File: src/rtl/vin_cfa_sequencer.sv
// Pixel-phase sequencer for the video-input colour path: tracks line/beat
// position from the sync/valid stream and drives per-beat colour-select codes.
module vin_cfa_sequencer #(
  parameter int CNT_W = 12
) (
  input  logic             clk,
  input  logic             rstn,
  input  logic [1:0]       cfg_mode,
  input  logic [1:0]       cfg_x_offset,
  input  logic [1:0]       cfg_y_offset,
  input  logic             in_vsync,
  input  logic             in_hsync,
  input  logic             in_valid,
  output logic [1:0]       out_sel_even,
  output logic [1:0]       out_sel_odd,
  output logic             out_frame_start,
  output logic [CNT_W-1:0] out_lines,
  output logic [CNT_W-1:0] out_beats,
  output logic             out_err
);

  localparam logic [CNT_W-1:0] CNT_MAX = {CNT_W{1'b1}};

  // Phase values stay in 0..2, so one compare-and-subtract suffices.
  function automatic logic [1:0] mod3_add(input logic [1:0] a, input logic [1:0] b);
    logic [2:0] s;
    s = {1'b0, a} + {1'b0, b};
    if (s >= 3'd3) begin
      s = s - 3'd3;
    end else begin
      s = s;
    end
    return s[1:0];
  endfunction

  function automatic logic [CNT_W-1:0] sat_inc(input logic [CNT_W-1:0] c);
    return (c == CNT_MAX) ? c : c + {{(CNT_W-1){1'b0}}, 1'b1};
  endfunction

  logic             hs_last_r;
  logic             des_r, des_nxt_s;
  logic [1:0]       y_inc_r, y_inc_nxt_s;
  logic [1:0]       line_phase_r, line_phase_nxt_s;
  logic [1:0]       pix_phase_r, pix_phase_nxt_s;
  logic [CNT_W-1:0] line_cnt_r, line_cnt_nxt_s;
  logic [CNT_W-1:0] beat_cnt_r, beat_cnt_nxt_s;
  logic             had_data_r, had_data_nxt_s;
  logic [CNT_W-1:0] lines_nxt_s, beats_nxt_s;
  logic [1:0]       sel_even_nxt_s, sel_odd_nxt_s;
  logic             line_edge_s, frame_start_s, beat_s;

  assign line_edge_s   = in_hsync & ~hs_last_r;
  assign frame_start_s = line_edge_s & in_vsync;
  assign beat_s        = in_valid & ~line_edge_s;

  // Next-state for shadows, phases, counters and statistics.
  always_comb begin
    des_nxt_s        = des_r;
    y_inc_nxt_s      = y_inc_r;
    line_phase_nxt_s = line_phase_r;
    pix_phase_nxt_s  = pix_phase_r;
    line_cnt_nxt_s   = line_cnt_r;
    beat_cnt_nxt_s   = beat_cnt_r;
    had_data_nxt_s   = had_data_r;
    lines_nxt_s      = out_lines;
    beats_nxt_s      = out_beats;
    if (frame_start_s) begin
      des_nxt_s        = (cfg_mode == 2'd1);
      y_inc_nxt_s      = (cfg_y_offset == 2'd3) ? 2'd1 : cfg_y_offset;
      line_phase_nxt_s = (cfg_x_offset == 2'd3) ? 2'd0 : cfg_x_offset;
      pix_phase_nxt_s  = (cfg_x_offset == 2'd3) ? 2'd0 : cfg_x_offset;
      lines_nxt_s      = line_cnt_r;
      line_cnt_nxt_s   = {CNT_W{1'b0}};
      beat_cnt_nxt_s   = {CNT_W{1'b0}};
      had_data_nxt_s   = 1'b0;
    end else if (line_edge_s) begin
      // Blanking/porch lines leave phase and line count untouched.
      if (had_data_r) begin
        line_phase_nxt_s = mod3_add(line_phase_r, y_inc_r);
        pix_phase_nxt_s  = mod3_add(line_phase_r, y_inc_r);
        line_cnt_nxt_s   = sat_inc(line_cnt_r);
        beats_nxt_s      = beat_cnt_r;
      end else begin
        line_cnt_nxt_s   = line_cnt_r;
      end
      beat_cnt_nxt_s = {CNT_W{1'b0}};
      had_data_nxt_s = 1'b0;
    end else if (beat_s) begin
      pix_phase_nxt_s = mod3_add(pix_phase_r, 2'd2);
      beat_cnt_nxt_s  = sat_inc(beat_cnt_r);
      had_data_nxt_s  = 1'b1;
    end else begin
      had_data_nxt_s = had_data_r;
    end
  end

  // Select codes are registered from the next phase so they line up with the beat.
  always_comb begin
    sel_even_nxt_s = 2'd3;
    sel_odd_nxt_s  = 2'd3;
    if (des_nxt_s) begin
      sel_even_nxt_s = pix_phase_nxt_s;
      sel_odd_nxt_s  = mod3_add(pix_phase_nxt_s, 2'd1);
    end else begin
      sel_even_nxt_s = 2'd3;
      sel_odd_nxt_s  = 2'd3;
    end
  end

  // State and output registers.
  always_ff @(posedge clk or negedge rstn) begin
    if (!rstn) begin
      hs_last_r       <= 1'b0;
      des_r           <= 1'b0;
      y_inc_r         <= 2'd1;
      line_phase_r    <= 2'd0;
      pix_phase_r     <= 2'd0;
      line_cnt_r      <= {CNT_W{1'b0}};
      beat_cnt_r      <= {CNT_W{1'b0}};
      had_data_r      <= 1'b0;
      out_sel_even    <= 2'd3;
      out_sel_odd     <= 2'd3;
      out_frame_start <= 1'b0;
      out_lines       <= {CNT_W{1'b0}};
      out_beats       <= {CNT_W{1'b0}};
      out_err         <= 1'b0;
    end else begin
      hs_last_r       <= in_hsync;
      des_r           <= des_nxt_s;
      y_inc_r         <= y_inc_nxt_s;
      line_phase_r    <= line_phase_nxt_s;
      pix_phase_r     <= pix_phase_nxt_s;
      line_cnt_r      <= line_cnt_nxt_s;
      beat_cnt_r      <= beat_cnt_nxt_s;
      had_data_r      <= had_data_nxt_s;
      out_sel_even    <= sel_even_nxt_s;
      out_sel_odd     <= sel_odd_nxt_s;
      out_frame_start <= frame_start_s;
      out_lines       <= lines_nxt_s;
      out_beats       <= beats_nxt_s;
      out_err         <= out_err | (line_edge_s & in_valid);
    end
  end

endmodule

File: config.mk
export PLATFORM = ihp-sg13g2
export DESIGN_NAME = vin_cfa_sequencer
export DESIGN_NICKNAME = d
export VERILOG_FILES = /design/src/rtl/vin_cfa_sequencer.sv
export SDC_FILE = /design/constraint.sdc
export NUM_CORES = 1
export LEC_CHECK = 0
export BUFFER_PORTS_ARGS = -buffer_cell sg13g2_buf_2
export CORE_MARGIN = 35
export CORE_UTILIZATION = 40
export CTS_CLUSTER_SIZE = 4
export DETAILED_ROUTE_END_ITERATION = 10
export SYNTH_ARGS = -nofsm -noshare
export SYNTH_HDL_FRONTEND = slang
export SYNTH_SLANG_ARGS = --single-unit
File: constraint.sdc
create_clock -name clk -period 2.8 [get_ports clk]
set_input_delay 0.28 -clock clk [delete_from_list [all_inputs] [get_ports clk]]
set_output_delay 0.28 -clock clk [all_outputs]
set_load 0.05 [all_outputs]
; Yosys cells after proc, flatten, opt, wreduce, memory -nomap -nowiden
; Index checks and enable logic that the tools add are counted.
[word_totals]
latch_bits = 0
ram_bits = 0
reg_bits = 63
elab_cells = 73
out_inout_bits = 30
mem_count = 0
in_bits = 11
rom_bits = 0
[classes]
shift = 0
n_mux = 26
eq_ne = 7
div = 0
mul = 0
reduce_logical = 7
bitwise_logic = 8
n_lt_le_gt_ge = 3
add_sub_neg = 8
[op_table]
columns = operator, count
row1 = 12-bit 2-to-1 mux, 8
row2 = 2-bit 2-to-1 mux, 14
row3 = 12-bit by 1-bit adder with 12-bit output (second input constant), 2
row4 = 12-bit equality test (second input constant), 2
row5 = 3-bit by 2-bit greater-or-equal comparator with 1-bit output (second input constant), 3
row6 = 3-bit AND reduction, 2
row7 = 2-bit subtractor (second input constant), 3
row8 = 1-bit bitwise AND, 4
row9 = 2-bit equality test (second input constant), 2
row10 = 1-bit 2-to-1 mux, 4
row11 = 2-bit AND reduction, 2
row12 = 2-bit nonzero test, 2
row13 = 2-bit by 1-bit adder with 3-bit output (second input constant), 1
row14 = 2-bit by 2-bit adder with 3-bit output, 1
row15 = 2-bit by 2-bit adder with 3-bit output (second input constant), 1
row16 = 3-bit inequality test (second input constant), 1
row17 = 1-bit inverter, 3
row18 = 3-bit nonzero test, 1
row19 = 2-bit by 1-bit equality test with 1-bit output (second input constant), 1
row20 = 2-bit inequality test (second input constant), 1
row21 = 1-bit OR, 1

; Logic depth before layout (Yosys ltp)
; Gate-level depths: netlist (run 1).
[logic_depth]
depth_word = 11
ltp_mapped = 8
ltp_nobuf = 7

; Worst setup path before layout (run 1)
; No wires, ideal clock.
[synth_timing]
path_type = in2reg
start = in in_hsync
end = reg line_cnt_r[9]
stages = 7
slack_ps = 1668
required_time_ps = 2680
t_arrival_ps = 1011
setup_ps = 120
n_path_buf = 1
path_cell_list = nor2b_1 -> buf_4 -> nand2_2 -> nor2_2 -> nand4_1 -> xor2_1 -> nor2_2
[synth_between]
elab_chain_cells = 4
elab_cells_between_ends = 7
classes_between = 1 x eq/ne / 1 x mux / 2 x bitwise / 3 x reduce/logical
[synth_lines]
columns = element, line_no
row1 = start: declaration, 12  ; input logic in_hsync,
row2 = 1-bit bitwise AND (*), 52  ; assign line_edge_s = in_hsync & ~hs_last_r;
row3 = 1-bit bitwise AND, 53  ; assign frame_start_s = line_edge_s & in_vsync;
row4 = 2-bit inequality test (no source line) / 2-bit nonzero test (equally long branches), n/a
row5 = 3-bit AND reduction (no source line), n/a
row6 = end signal: assignment, 118  ; line_cnt_r <= {CNT_W{1'b0}};
row7 = end signal: assignment, 133  ; line_cnt_r <= line_cnt_nxt_s;
row8 = end: declaration, 45  ; logic [CNT_W-1:0] line_cnt_r, line_cnt_nxt_s;
; Every way passes the cells marked *; elsewhere a longest branch is shown, timed or not.
; A chain may end at the register's enable or synchronous reset.

; Worst setup path after layout (run 1)
[layout_timing]
start = reg hs_last_r
end = reg out_sel_odd[0]
[layout_between]
elab_chain_cells = 11
elab_cells_between_ends = 14
classes_between = 2 x add/sub / 1 x order compare / 6 x mux / 5 x bitwise
[layout_lines]
columns = element, line_no
row1 = start: declaration, 40  ; logic hs_last_r;
row2 = start signal: assignment, 128  ; hs_last_r <= in_hsync;
row3 = 1-bit inverter (*), 52
row4 = 1-bit bitwise AND (*), 52
row5 = 1-bit inverter, 54  ; assign beat_s = in_valid & ~line_edge_s;
row6 = 1-bit bitwise AND, 54
row7 = 2-bit 2-to-1 mux, 88  ; end else if (beat_s) begin
row8 = 2-bit 2-to-1 mux, 76  ; end else if (line_edge_s) begin
row9 = 2-bit 2-to-1 mux (*), 67  ; if (frame_start_s) begin
row10 = net pix_phase_nxt_s[0], 44  ; logic [1:0] pix_phase_r, pix_phase_nxt_s;
row11 = 2-bit by 1-bit adder with 3-bit output (*), 27  ; s = {1'b0, a} + {1'b0, b};
row12 = 3-bit by 2-bit greater-or-equal comparator with 1-bit output / 2-bit subtractor (equally long branches), "28, 29"
row13 = 2-bit 2-to-1 mux (*), 28  ; if (s >= 3'd3) begin
row14 = 2-bit 2-to-1 mux (*), 101  ; if (des_nxt_s) begin
row15 = end signal: assignment, 137  ; out_sel_odd <= sel_odd_nxt_s;
row16 = end: declaration, 15  ; output logic [1:0] out_sel_odd,
; Mark *: on every way through the listed nets, which the timed path passes. The rest lies on a longest branch.

==> key figures, run 1 <==
Global routing
  – Overall Global Routing Usage: 0.03796
  – Vias in the first global route: 2,169
  – Global-route wire length before repair: 14,210 um
  – Largest net degree at the start of global routing: 17
  – Initial antenna violation count: 0
  – Gr ovfl total: 0

Timing
  – Hold Vio Cnt, Final: 0
  – Clk_skew: 0.009284 ns
  – PnR worst setup slack: 1.342 ns
  – Setup TNS: 0 ns
  – Max Freq: 686.0 MHz
  – Crit share post-route: 0.5206
  – Unrepaired setup endpoints after global routing: no
  – Slew Limit Fails: 0
  – Slew margin rel.: 0.8714
  – Worst Max-Slew Pin Slew: 0.3225 ns
  – # setup viols final: 0
  – Tmin final: 1.458 ns
  – Max-fanout violation count: 1

Clock network
  – Total CTS buffers: 17
  – Clock transition at path regs: 0.03 ns
  – Hold-fix buffers at CTS: 0
  – H-tree levels: 4
  – Setup Fix Bufs, Post-CTS: 0
  – Skew-Pair Late Insertion Delay: 0.33 ns
  – CTS tree: done
  – Buffer depth of the longest clock path: 2
  – Clk sinks: 63
  – Clock Tree Root: buf_4
  – # resized after CTS: 0

Detailed routing
  – Drc violations: 0
  – Drt first pass iters: 4
  – WL final: 8928 um
  – DR vias/cell: 6.267
  – Vias: 2,062
  – Average routed wire per standard cell: 27.14 um
  – Initial DRC Count: 108
  – Final antenna-violating net count: 0

Die
  – Core ar.: 12,420 sq um
  – Cell Rows: 29
  – Total die area: 33,690 sq um
  – Die width: 183.6 um
  – I/O pin cnt: 41
  – Well-Tap Cells: 0
  – Die Y: 183.6 um
  – Initial core utilization: 0.4154

Critical path
  – CP Max Fanout: 8
  – Critical path arrival: 1.67 ns
  – Crit path to: out_sel_odd[0]$_DFF_PN1_
  – Reg2reg setup slack: 1.34 ns
  – Reg2Reg Depth: 7
  – Crit path launch type: flop
  – Worst r2r src: hs_last_r$_DFF_PN0_
  – Reg-to-reg endpoint: out_sel_odd[0]$_DFF_PN1_
  – Kind of critical path: flop to flop
  – Crit path launch: hs_last_r$_DFF_PN0_
  – Setup crit end kind: flop
  – WP data required: 3.01 ns

Finish
  – Area Growth Syn to Fin: 15.62%
  – Nets: 341
  – Design area: 5964 sq um
  – Proportion of layout cells with a drive suffix above 1: 0.1884
  – Fin util: 0.4803
  – ANT cells: 0
  – Fillers: 711

Logic synthesis
  – Post-Syn Area per Cell: 19.69 sq um
  – Syn. warnings: 1
  – Primary FF master, synth: dfrbpq_1
  – Syn Nets: 273
  – Cell taking the most area after synthesis: dfrbpq_1
  – Synth top area share: 0.5983
  – Post-synthesis cell count: 262
  – Mapped cell area: 5158 sq um
  – Cell variety after synth: 30
  – Synth area leaders: dfrbpq_1 (60%), mux2_1 (8.1%), nor2_1 (4.2%)
  – Sequential-to-total area share from yosys stat: 0.5983
  – Synth Register Bits: 63

Placement
  – Gp weighted congestion: 0.4898
  – Place WS: 1.120 ns
  – DP HPWL: 6769 um
  – Port Buffers: 40
  – DP Area: 5567 sq um

Power
  – Worst IR Drop VDD: 5.440 mV
  – Leakage: 435.9 nW
  – P per Cell Area: 397.5 nW/um^2

Status
  – Failing checks: fanout limit
  – Status: finished with violations

Worst hold path
  – Worst Hold Class: primary input to flop

Run
  – Max-cap violations: 0
[kinds of logic (layout without fill, tap and decap cells)]
group	Yosys count	after routing	synth area share
XOR/XNOR	17	17	0.04784
multiplexers	23	23	0.08091
flip-flops	63	63	0.5983
buffers and inverters	21	88	0.02849
AO/OA/AOI/OAI	38	38	0.07346
AND/OR/NAND/NOR	100	100	0.1710
[worst min-delay path by stage]
stage	start	endpoint	slack, ns	depth (start not counted)
after floorplan	des_r$_DFF_PN0_	des_r$_DFF_PN0_	0.27	2
after global placement	out_beats[9]$_DFFE_PN0P_	out_beats[9]$_DFFE_PN0P_	0.27	2
after detailed placement	out_err$_DFF_PN0_	out_err$_DFF_PN0_	0.28	1
after CTS	in_hsync	hs_last_r$_DFF_PN0_	0.04	1
after global routing	in_hsync	hs_last_r$_DFF_PN0_	0.02	1
final	in_hsync	hs_last_r$_DFF_PN0_	0.05	1
[Yosys cell counts, drive strengths merged, types with 6 or more instances]
cell    instances
a21oi          14
a22oi           8
buf             7
dfrbpq         63
inv            14
mux2           23
nand2          18
nand3          12
nand4           7
nor2           32
nor2b           6
o21ai          13
xor2           14
[worst max-delay path, stage by stage, from the launching register on]
cell and delay [ns]:
dfrbpq_1 0.17, nor2b_1 0.26, nand2_1 0.25, inv_1 0.23, a22oi_1 0.12, o21ai_1 0.11, xor2_1 0.16, nor2_1 0.04
[final cells by class]
| type | instances | area, sq um | area share |
|---|---|---|---|
| sequential | 63 | 3086 | 0.5175 |
| multi-input combinational | 178 | 1925 | 0.3228 |
| timing repair buffer | 56 | 479.0 | 0.08032 |
| clock buffer | 17 | 391.9 | 0.06571 |
| inverter | 14 | 76.20 | 0.01278 |
| clock inverter | 1 | 5.443 | 0.0009127 |
[per-stage QoR]
stage	std cells	hold WS, ns	total power, mW
after floorplan	262	0.2694	1.621
after global placement	311	0.2716	1.711
after detailed placement	311	0.2783	1.719
after CTS	329	0.03747	2.393
after global routing	329	0.02312	2.461
final	329	0.05264	2.371
[flip-flops by register name (all words and copies together) (netlist names)]
| signal | cells |
|---|---|
| beat_cnt_r | 12 |
| des_r | 1 |
| had_data_r | 1 |
| hs_last_r | 1 |
| line_cnt_r | 12 |
| line_phase_r | 2 |
| out_beats | 12 |
| out_err | 1 |
| out_frame_start | 1 |
| out_lines | 12 |
| out_sel_even | 2 |
| out_sel_odd | 2 |
| pix_phase_r | 2 |
| y_inc_r | 2 |
[routing by layer]
metal / part of all wire / global-route usage / wire (um) / vias to the layer above
Metal1: - / - / - / 1093
Metal2: 0.54 / 0.09245 / 4790 / 923
Metal3: 0.44 / 0.06235 / 3940 / 46
Metal4: 0.022 / 0 / 197 / 0
Metal5: 0 / 0 / 0 / -
[layout by cell type, fill, tap and decap left out, drive strengths merged]
cell	n
a21o	1
a21oi	14
a221oi	2
a22oi	8
and2	4
and3	2
and4	4
buf	73
dfrbpq	63
inv	15
mux2	23
nand2	18
nand2b	5
nand3	12
nand3b	2
nand4	7
nor2	32
nor2b	6
nor3	5
o21ai	13
or2	2
or3	1
xnor2	3
xor2	14
[power by group]
part           total [mW]  internal, mW  switching [mW]
Clock               0.669         0.431           0.238
Combinational       0.288         0.110           0.177
Sequential           1.41          1.36          0.0575
Total                2.37          1.90           0.473
(Power assumes the default switching activity.)
==> run 2: changes to the inputs <==
==> constraint.sdc (replaced) <==
create_clock -name clk -period 1.5 [get_ports clk]
set_input_delay 0.15 -clock clk [delete_from_list [all_inputs] [get_ports clk]]
set_output_delay 0.15 -clock clk [all_outputs]
set_load 0.05 [all_outputs]
==> key figures, run 2 (same netlist as run 1, synthesis figures left out) <==
Status
  – Status: finished with violations
  – Failing checks: fanout limit

Detailed routing
  – Average routed wire per standard cell: 25.86 um
  – WL final: 8716 um
  – Initial DRC Count: 86
  – Drc violations: 0
  – Drt first pass iters: 4
  – Final antenna-violating net count: 0
  – Vias: 1,992
  – DR vias/cell: 5.911

Critical path
  – Kind of critical path: primary input to flop
  – Reg2Reg Depth: 6
  – CP Max Fanout: 8
  – Crit path launch type: primary input
  – WP data required: 1.71 ns
  – Critical path arrival: 1.54 ns
  – Setup crit end kind: flop

Global routing
  – Global-route wire length before repair: 13,480 um
  – Initial antenna violation count: 0
  – Overall Global Routing Usage: 0.03600
  – Gr ovfl total: 0
  – Vias in the first global route: 2,087
  – Largest net degree at the start of global routing: 17

Die
  – Total die area: 33,690 sq um
  – Cell Rows: 29
  – Initial core utilization: 0.4154
  – Die width: 183.6 um
  – Well-Tap Cells: 0
  – I/O pin cnt: 41
  – Die Y: 183.6 um
  – Core ar.: 12,420 sq um

Timing
  – Worst Max-Slew Pin Slew: 0.2489 ns
  – Tmin final: 1.330 ns
  – Hold Vio Cnt, Final: 0
  – Unrepaired setup endpoints after global routing: no
  – Crit share post-route: 0.8869
  – Max-fanout violation count: 1
  – # setup viols final: 0
  – Max Freq: 751.7 MHz
  – Clk_skew: 0.001388 ns
  – Slew margin rel.: 0.9007
  – Final hold slack: 0.02852 ns
  – Slew Limit Fails: 0
  – Setup TNS: 0 ns

Finish
  – Commonest non-fill, non-tap cell in the layout: dfrbpq_1
  – Register area: 3086 sq um
  – Proportion of layout cells with a drive suffix above 1: 0.1899
  – ANT cells: 0
  – Design area: 6062 sq um
  – Non-Filler Instances: 337
  – Multi-input logic area: 1925 sq um
  – Fin util: 0.4882
  – Most frequent cells in the layout: dfrbpq_1 (63), buf_2 (42), nor2_1 (30)
  – Fillers: 705
  – Area Growth Syn to Fin: 17.52%
  – Nets: 349

Placement
  – Port Buffers: 40
  – DP Area: 5599 sq um
  – DP HPWL: 6776 um
  – Gp weighted congestion: 0.4915
  – Post-Place Cells: 315

Power
  – Switching Share: 0.1985
  – P per Cell Area: 730.2 nW/um^2
  – Reg power frac: 0.596
  – Leakage: 432.1 nW
  – Worst IR Drop VDD: 7.645 mV
  – Clock share of power: 0.281
  – Internal power: 3.548 mW
  – Comb power frac: 0.123
  – NetSw: 0.8786 mW

Run
  – Max-cap violations: 0

Clock network
  – # resized after CTS: 0
  – Buffer depth of the longest clock path: 2
  – CTS tree: done
  – Total CTS buffers: 17
  – Clock Tree Root: buf_4
  – H-tree levels: 4
  – Clock transition at path regs: 0.03 ns
  – Skew-Pair Late Insertion Delay: 0.33 ns
  – Clk sinks: 63
  – Setup Fix Bufs, Post-CTS: 0
  – Hold-fix buffers at CTS: 3

Worst hold path
  – Hold Path Stages: 2
  – Worst Hold Class: primary input to flop
[run 2: power groups by stage]
| stage | clock network, mW | logic, mW | registers [mW] |
|---|---|---|---|
| global placement | 0 | 0.542 | 2.66 |
| finish | 1.24 | 0.545 | 2.64 |
| detailed placement | 0 | 0.549 | 2.66 |
| global route | 1.34 | 0.592 | 2.66 |
| floorplan | 0 | 0.285 | 2.74 |
| CTS | 1.27 | 0.557 | 2.64 |
[run 2: stage by stage]
stage / power [mW] / worst slack, ns
2_1_floorplan: 3.026 / 0.3995
3_3_place_gp: 3.199 / 0.2452
3_5_place_dp: 3.212 / 0.2232
4_1_cts: 4.468 / 0.1692
5_1_grt: 4.589 / 0.06090
6_report: 4.427 / 0.1697
[run 2: path summary, 6_finish.rpt]
path                                               to                      start  slack [ns]
setup / recovery            line_cnt_r[9]$_DFFE_PN0P_                   in_hsync        0.17
max in group asynchronous    out_lines[9]$_DFFE_PN0P_                       rstn        0.93
min in group asynchronous   out_sel_even[0]$_DFF_PN1_                       rstn        0.05
setup reg to reg            line_cnt_r[9]$_DFFE_PN0P_  line_cnt_r[0]$_DFFE_PN0P_        0.25
hold reg to reg                     out_err$_DFF_PN0_          out_err$_DFF_PN0_        0.28
hold / removal             line_cnt_r[10]$_DFFE_PN0P_                   in_vsync        0.03
[run 2: critical path: stages]
cell and delay [ns]:
dlygate4sd3_1 0.35, buf_2 0.08, nor2b_1 0.24, nand2_2 0.16
nor2_2 0.18, nand4_1 0.18, xor2_1 0.14, nor2_2 0.05
[run 2: final cells by class]
class                           instances  area share
Clock buffer                           17     0.06465
Clock inverter                          1   0.0008979
Inverter                               14     0.01257
Multi-Input combinational cell        178      0.3176
Sequential cell                        63      0.5091
Timing Repair Buffer                   64     0.09518
[run 2: routing by layer]
| layer | global-route usage | wire length, um | part of all wire |
|---|---|---|---|
| Metal3 | 0.06112 | 3922 | 0.45 |
| Metal5 | 0 | 0 | 0 |
| Metal2 | 0.08521 | 4737 | 0.54 |
| Metal4 | 0 | 56 | 0.0064 |
==> run 3: changes to the inputs <==
--- a/config.mk
+++ b/config.mk
@@ -10,6 +10,7 @@
 export CORE_UTILIZATION = 40
 export CTS_CLUSTER_SIZE = 4
 export DETAILED_ROUTE_END_ITERATION = 10
+export REMOVE_ABC_BUFFERS = 1
 export SYNTH_ARGS = -nofsm -noshare
 export SYNTH_HDL_FRONTEND = slang
 export SYNTH_SLANG_ARGS = --single-unit
==> constraint.sdc (replaced) <==
create_clock -name clk -period 1.1 [get_ports clk]
set_input_delay 0.11 -clock clk [delete_from_list [all_inputs] [get_ports clk]]
set_output_delay 0.11 -clock clk [all_outputs]
set_load 0.05 [all_outputs]
==> key figures, run 3 (same netlist as run 1, synthesis figures left out) <==
Detailed routing
  – Drt first pass iters: 4
  – Final antenna-violating net count: 0
  – Vias: 2,177
  – DR vias/cell: 5.744
  – WL final: 9263 um
  – Average routed wire per standard cell: 24.44 um
  – Initial DRC Count: 114
  – Drc violations: 0

Critical path
  – Crit path max-delay family: simple AND/OR/NAND/NOR gates
  – CP Depth: 6
  – Critical Path, Cell by Cell: and4_2 > nand3_1 > nor2_2 > nand4_1 > xor2_1 > nor2_2
  – Crit path launch type: flop
  – CP Max Fanout: 4
  – Critical path arrival: 1.28 ns
  – CP Buf/Inv Count: 0
  – Worst r2r src: line_cnt_r[3]$_DFFE_PN0P_
  – Kind of critical path: flop to flop
  – CP most frequent cell: nor2_2
  – Slowest library cell on the worst path: and4_2
  – Reg2Reg Depth: 6
  – Reg2reg setup slack: 0.04 ns
  – Reg-to-reg endpoint: line_cnt_r[9]$_DFFE_PN0P_
  – Critical path's largest stage delay: 0.21 ns
  – Setup crit end kind: flop
  – WP data required: 1.31 ns

Global routing
  – Global-route wire length before repair: 14,220 um
  – Vias in the first global route: 2,168
  – Busiest grt layer: Metal2
  – Metal4 GRT Util: 0
  – Overall Global Routing Usage: 0.03796
  – Metal2 GRT Util: 0.09219
  – Gr ovfl total: 0
  – Routing usage on Metal3: 0.06256
  – Largest net degree at the start of global routing: 17
  – Initial antenna violation count: 0

Timing
  – # setup viols final: 0
  – Clk_skew: 0.005542 ns
  – Tmin final: 1.062 ns
  – Slew margin rel.: 0.9125
  – Unrepaired setup endpoints after global routing: yes
  – Max-fanout violation count: 1
  – Hold Vio Cnt, Final: 0
  – Max Freq: 941.8 MHz
  – Setup TNS: 0 ns
  – Worst Max-Slew Pin Slew: 0.2195 ns
  – Slew Limit Fails: 0
  – Crit share post-route: 0.9652

Finish
  – Most frequent cells in the layout: dfrbpq_1 (61), buf_2 (53), buf_1 (48)
  – Nets: 391
  – Area Growth Syn to Fin: 24.73%
  – Proportion of layout cells with a drive suffix above 1: 0.2216
  – ANT cells: 0
  – Design area: 6434 sq um
  – Commonest non-fill, non-tap cell in the layout: dfrbpq_1

Clock network
  – Clock Tree Root: buf_4
  – Buffer depth of the longest clock path: 2
  – Total CTS buffers: 17
  – H-tree levels: 4
  – CTS tree: done
  – Clock transition at path regs: 0.03 ns
  – Clk sinks: 63
  – Skew-Pair Late Insertion Delay: 0.33 ns

Worst hold path
  – Hold EP: out_err$_DFF_PN0_
  – Hold path start: in_valid
  – Worst Hold Class: primary input to flop
  – Hold Path Stages: 2

Placement
  – DP HPWL: 7185 um
  – DP Area: 5913 sq um
  – Gp weighted congestion: 0.4929
  – Port Buffers: 40

Status
  – Failing checks: fanout limit
  – Status: finished with violations

Die
  – Die width: 183.6 um
  – Initial core utilization: 0.4154
  – Core ar.: 12,420 sq um
  – Cell Rows: 29
  – Die Y: 183.6 um
  – Total die area: 33,690 sq um
  – Well-Tap Cells: 0
  – I/O pin cnt: 41

Run
  – Max-cap violations: 0

Power
  – Worst IR Drop VDD: 8.313 mV
  – P per Cell Area: 954.1 nW/um^2
  – Leakage: 408.4 nW
run 3: how the worst max path moves through the flow:
stage	start	end
floorplan	hs_last_r$_DFF_PN0_	out_sel_odd[0]$_DFF_PN1_
global placement	beat_cnt_r[3]$_DFFE_PN0P_	beat_cnt_r[3]$_DFFE_PN0P_
detailed placement	in_hsync	line_cnt_r[1]$_DFFE_PN0P_
CTS	hs_last_r$_DFF_PN0_	line_cnt_r[1]$_DFFE_PN0P_
global route	hs_last_r$_DFF_PN0_	line_cnt_r[1]$_DFFE_PN0P_
finish	line_cnt_r[3]$_DFFE_PN0P_	line_cnt_r[9]$_DFFE_PN0P_
run 3: where the power goes:
| part | switching, mW | internal (mW) | total, mW |
|---|---|---|---|
| sequential | 0.103 | 3.45 | 3.56 |
| combinational | 0.521 | 0.344 | 0.864 |
| clock | 0.621 | 1.10 | 1.72 |
run 3: timing repair:
item                                    CTS  global route
hold buffers                              4             0
resized for setup                         0            10
endpoints found under the setup margin    0            41
endpoints found under the hold margin     4             0
setup buffers                             0             3
run 3: layout make-up:
class | count | area, sq um
Clock buffer | 17 | 391.9
Clock inverter | 1 | 5.443
Fill cell | 708 | 5984
Inverter | 14 | 76.20
Multi-Input combinational cell | 178 | 1952
Sequential cell | 63 | 3090
Timing Repair Buffer | 106 | 918.1
run 3: per-stage QoR:
step	utilization	hold slack, ns	power (mW)	setup slack, ns	cells
floorplan	-	0.1422	4.113	-0.9160	255
global placement	0.4762	0.2596	4.426	0.02137	354
detailed placement	0.4762	0.2630	4.440	-0.01392	354
CTS	0.5134	0.006870	6.175	0.007507	376
global route	0.5181	0.001990	6.380	-0.01299	379
finish	0.5181	0.01419	6.139	0.03823	379
run 3: per-layer routing:
layer,up-vias,wire length (um)
Metal2,955,4941
Metal1,1189,-
Metal5,-,0
Metal3,33,4210
Metal4,0,111
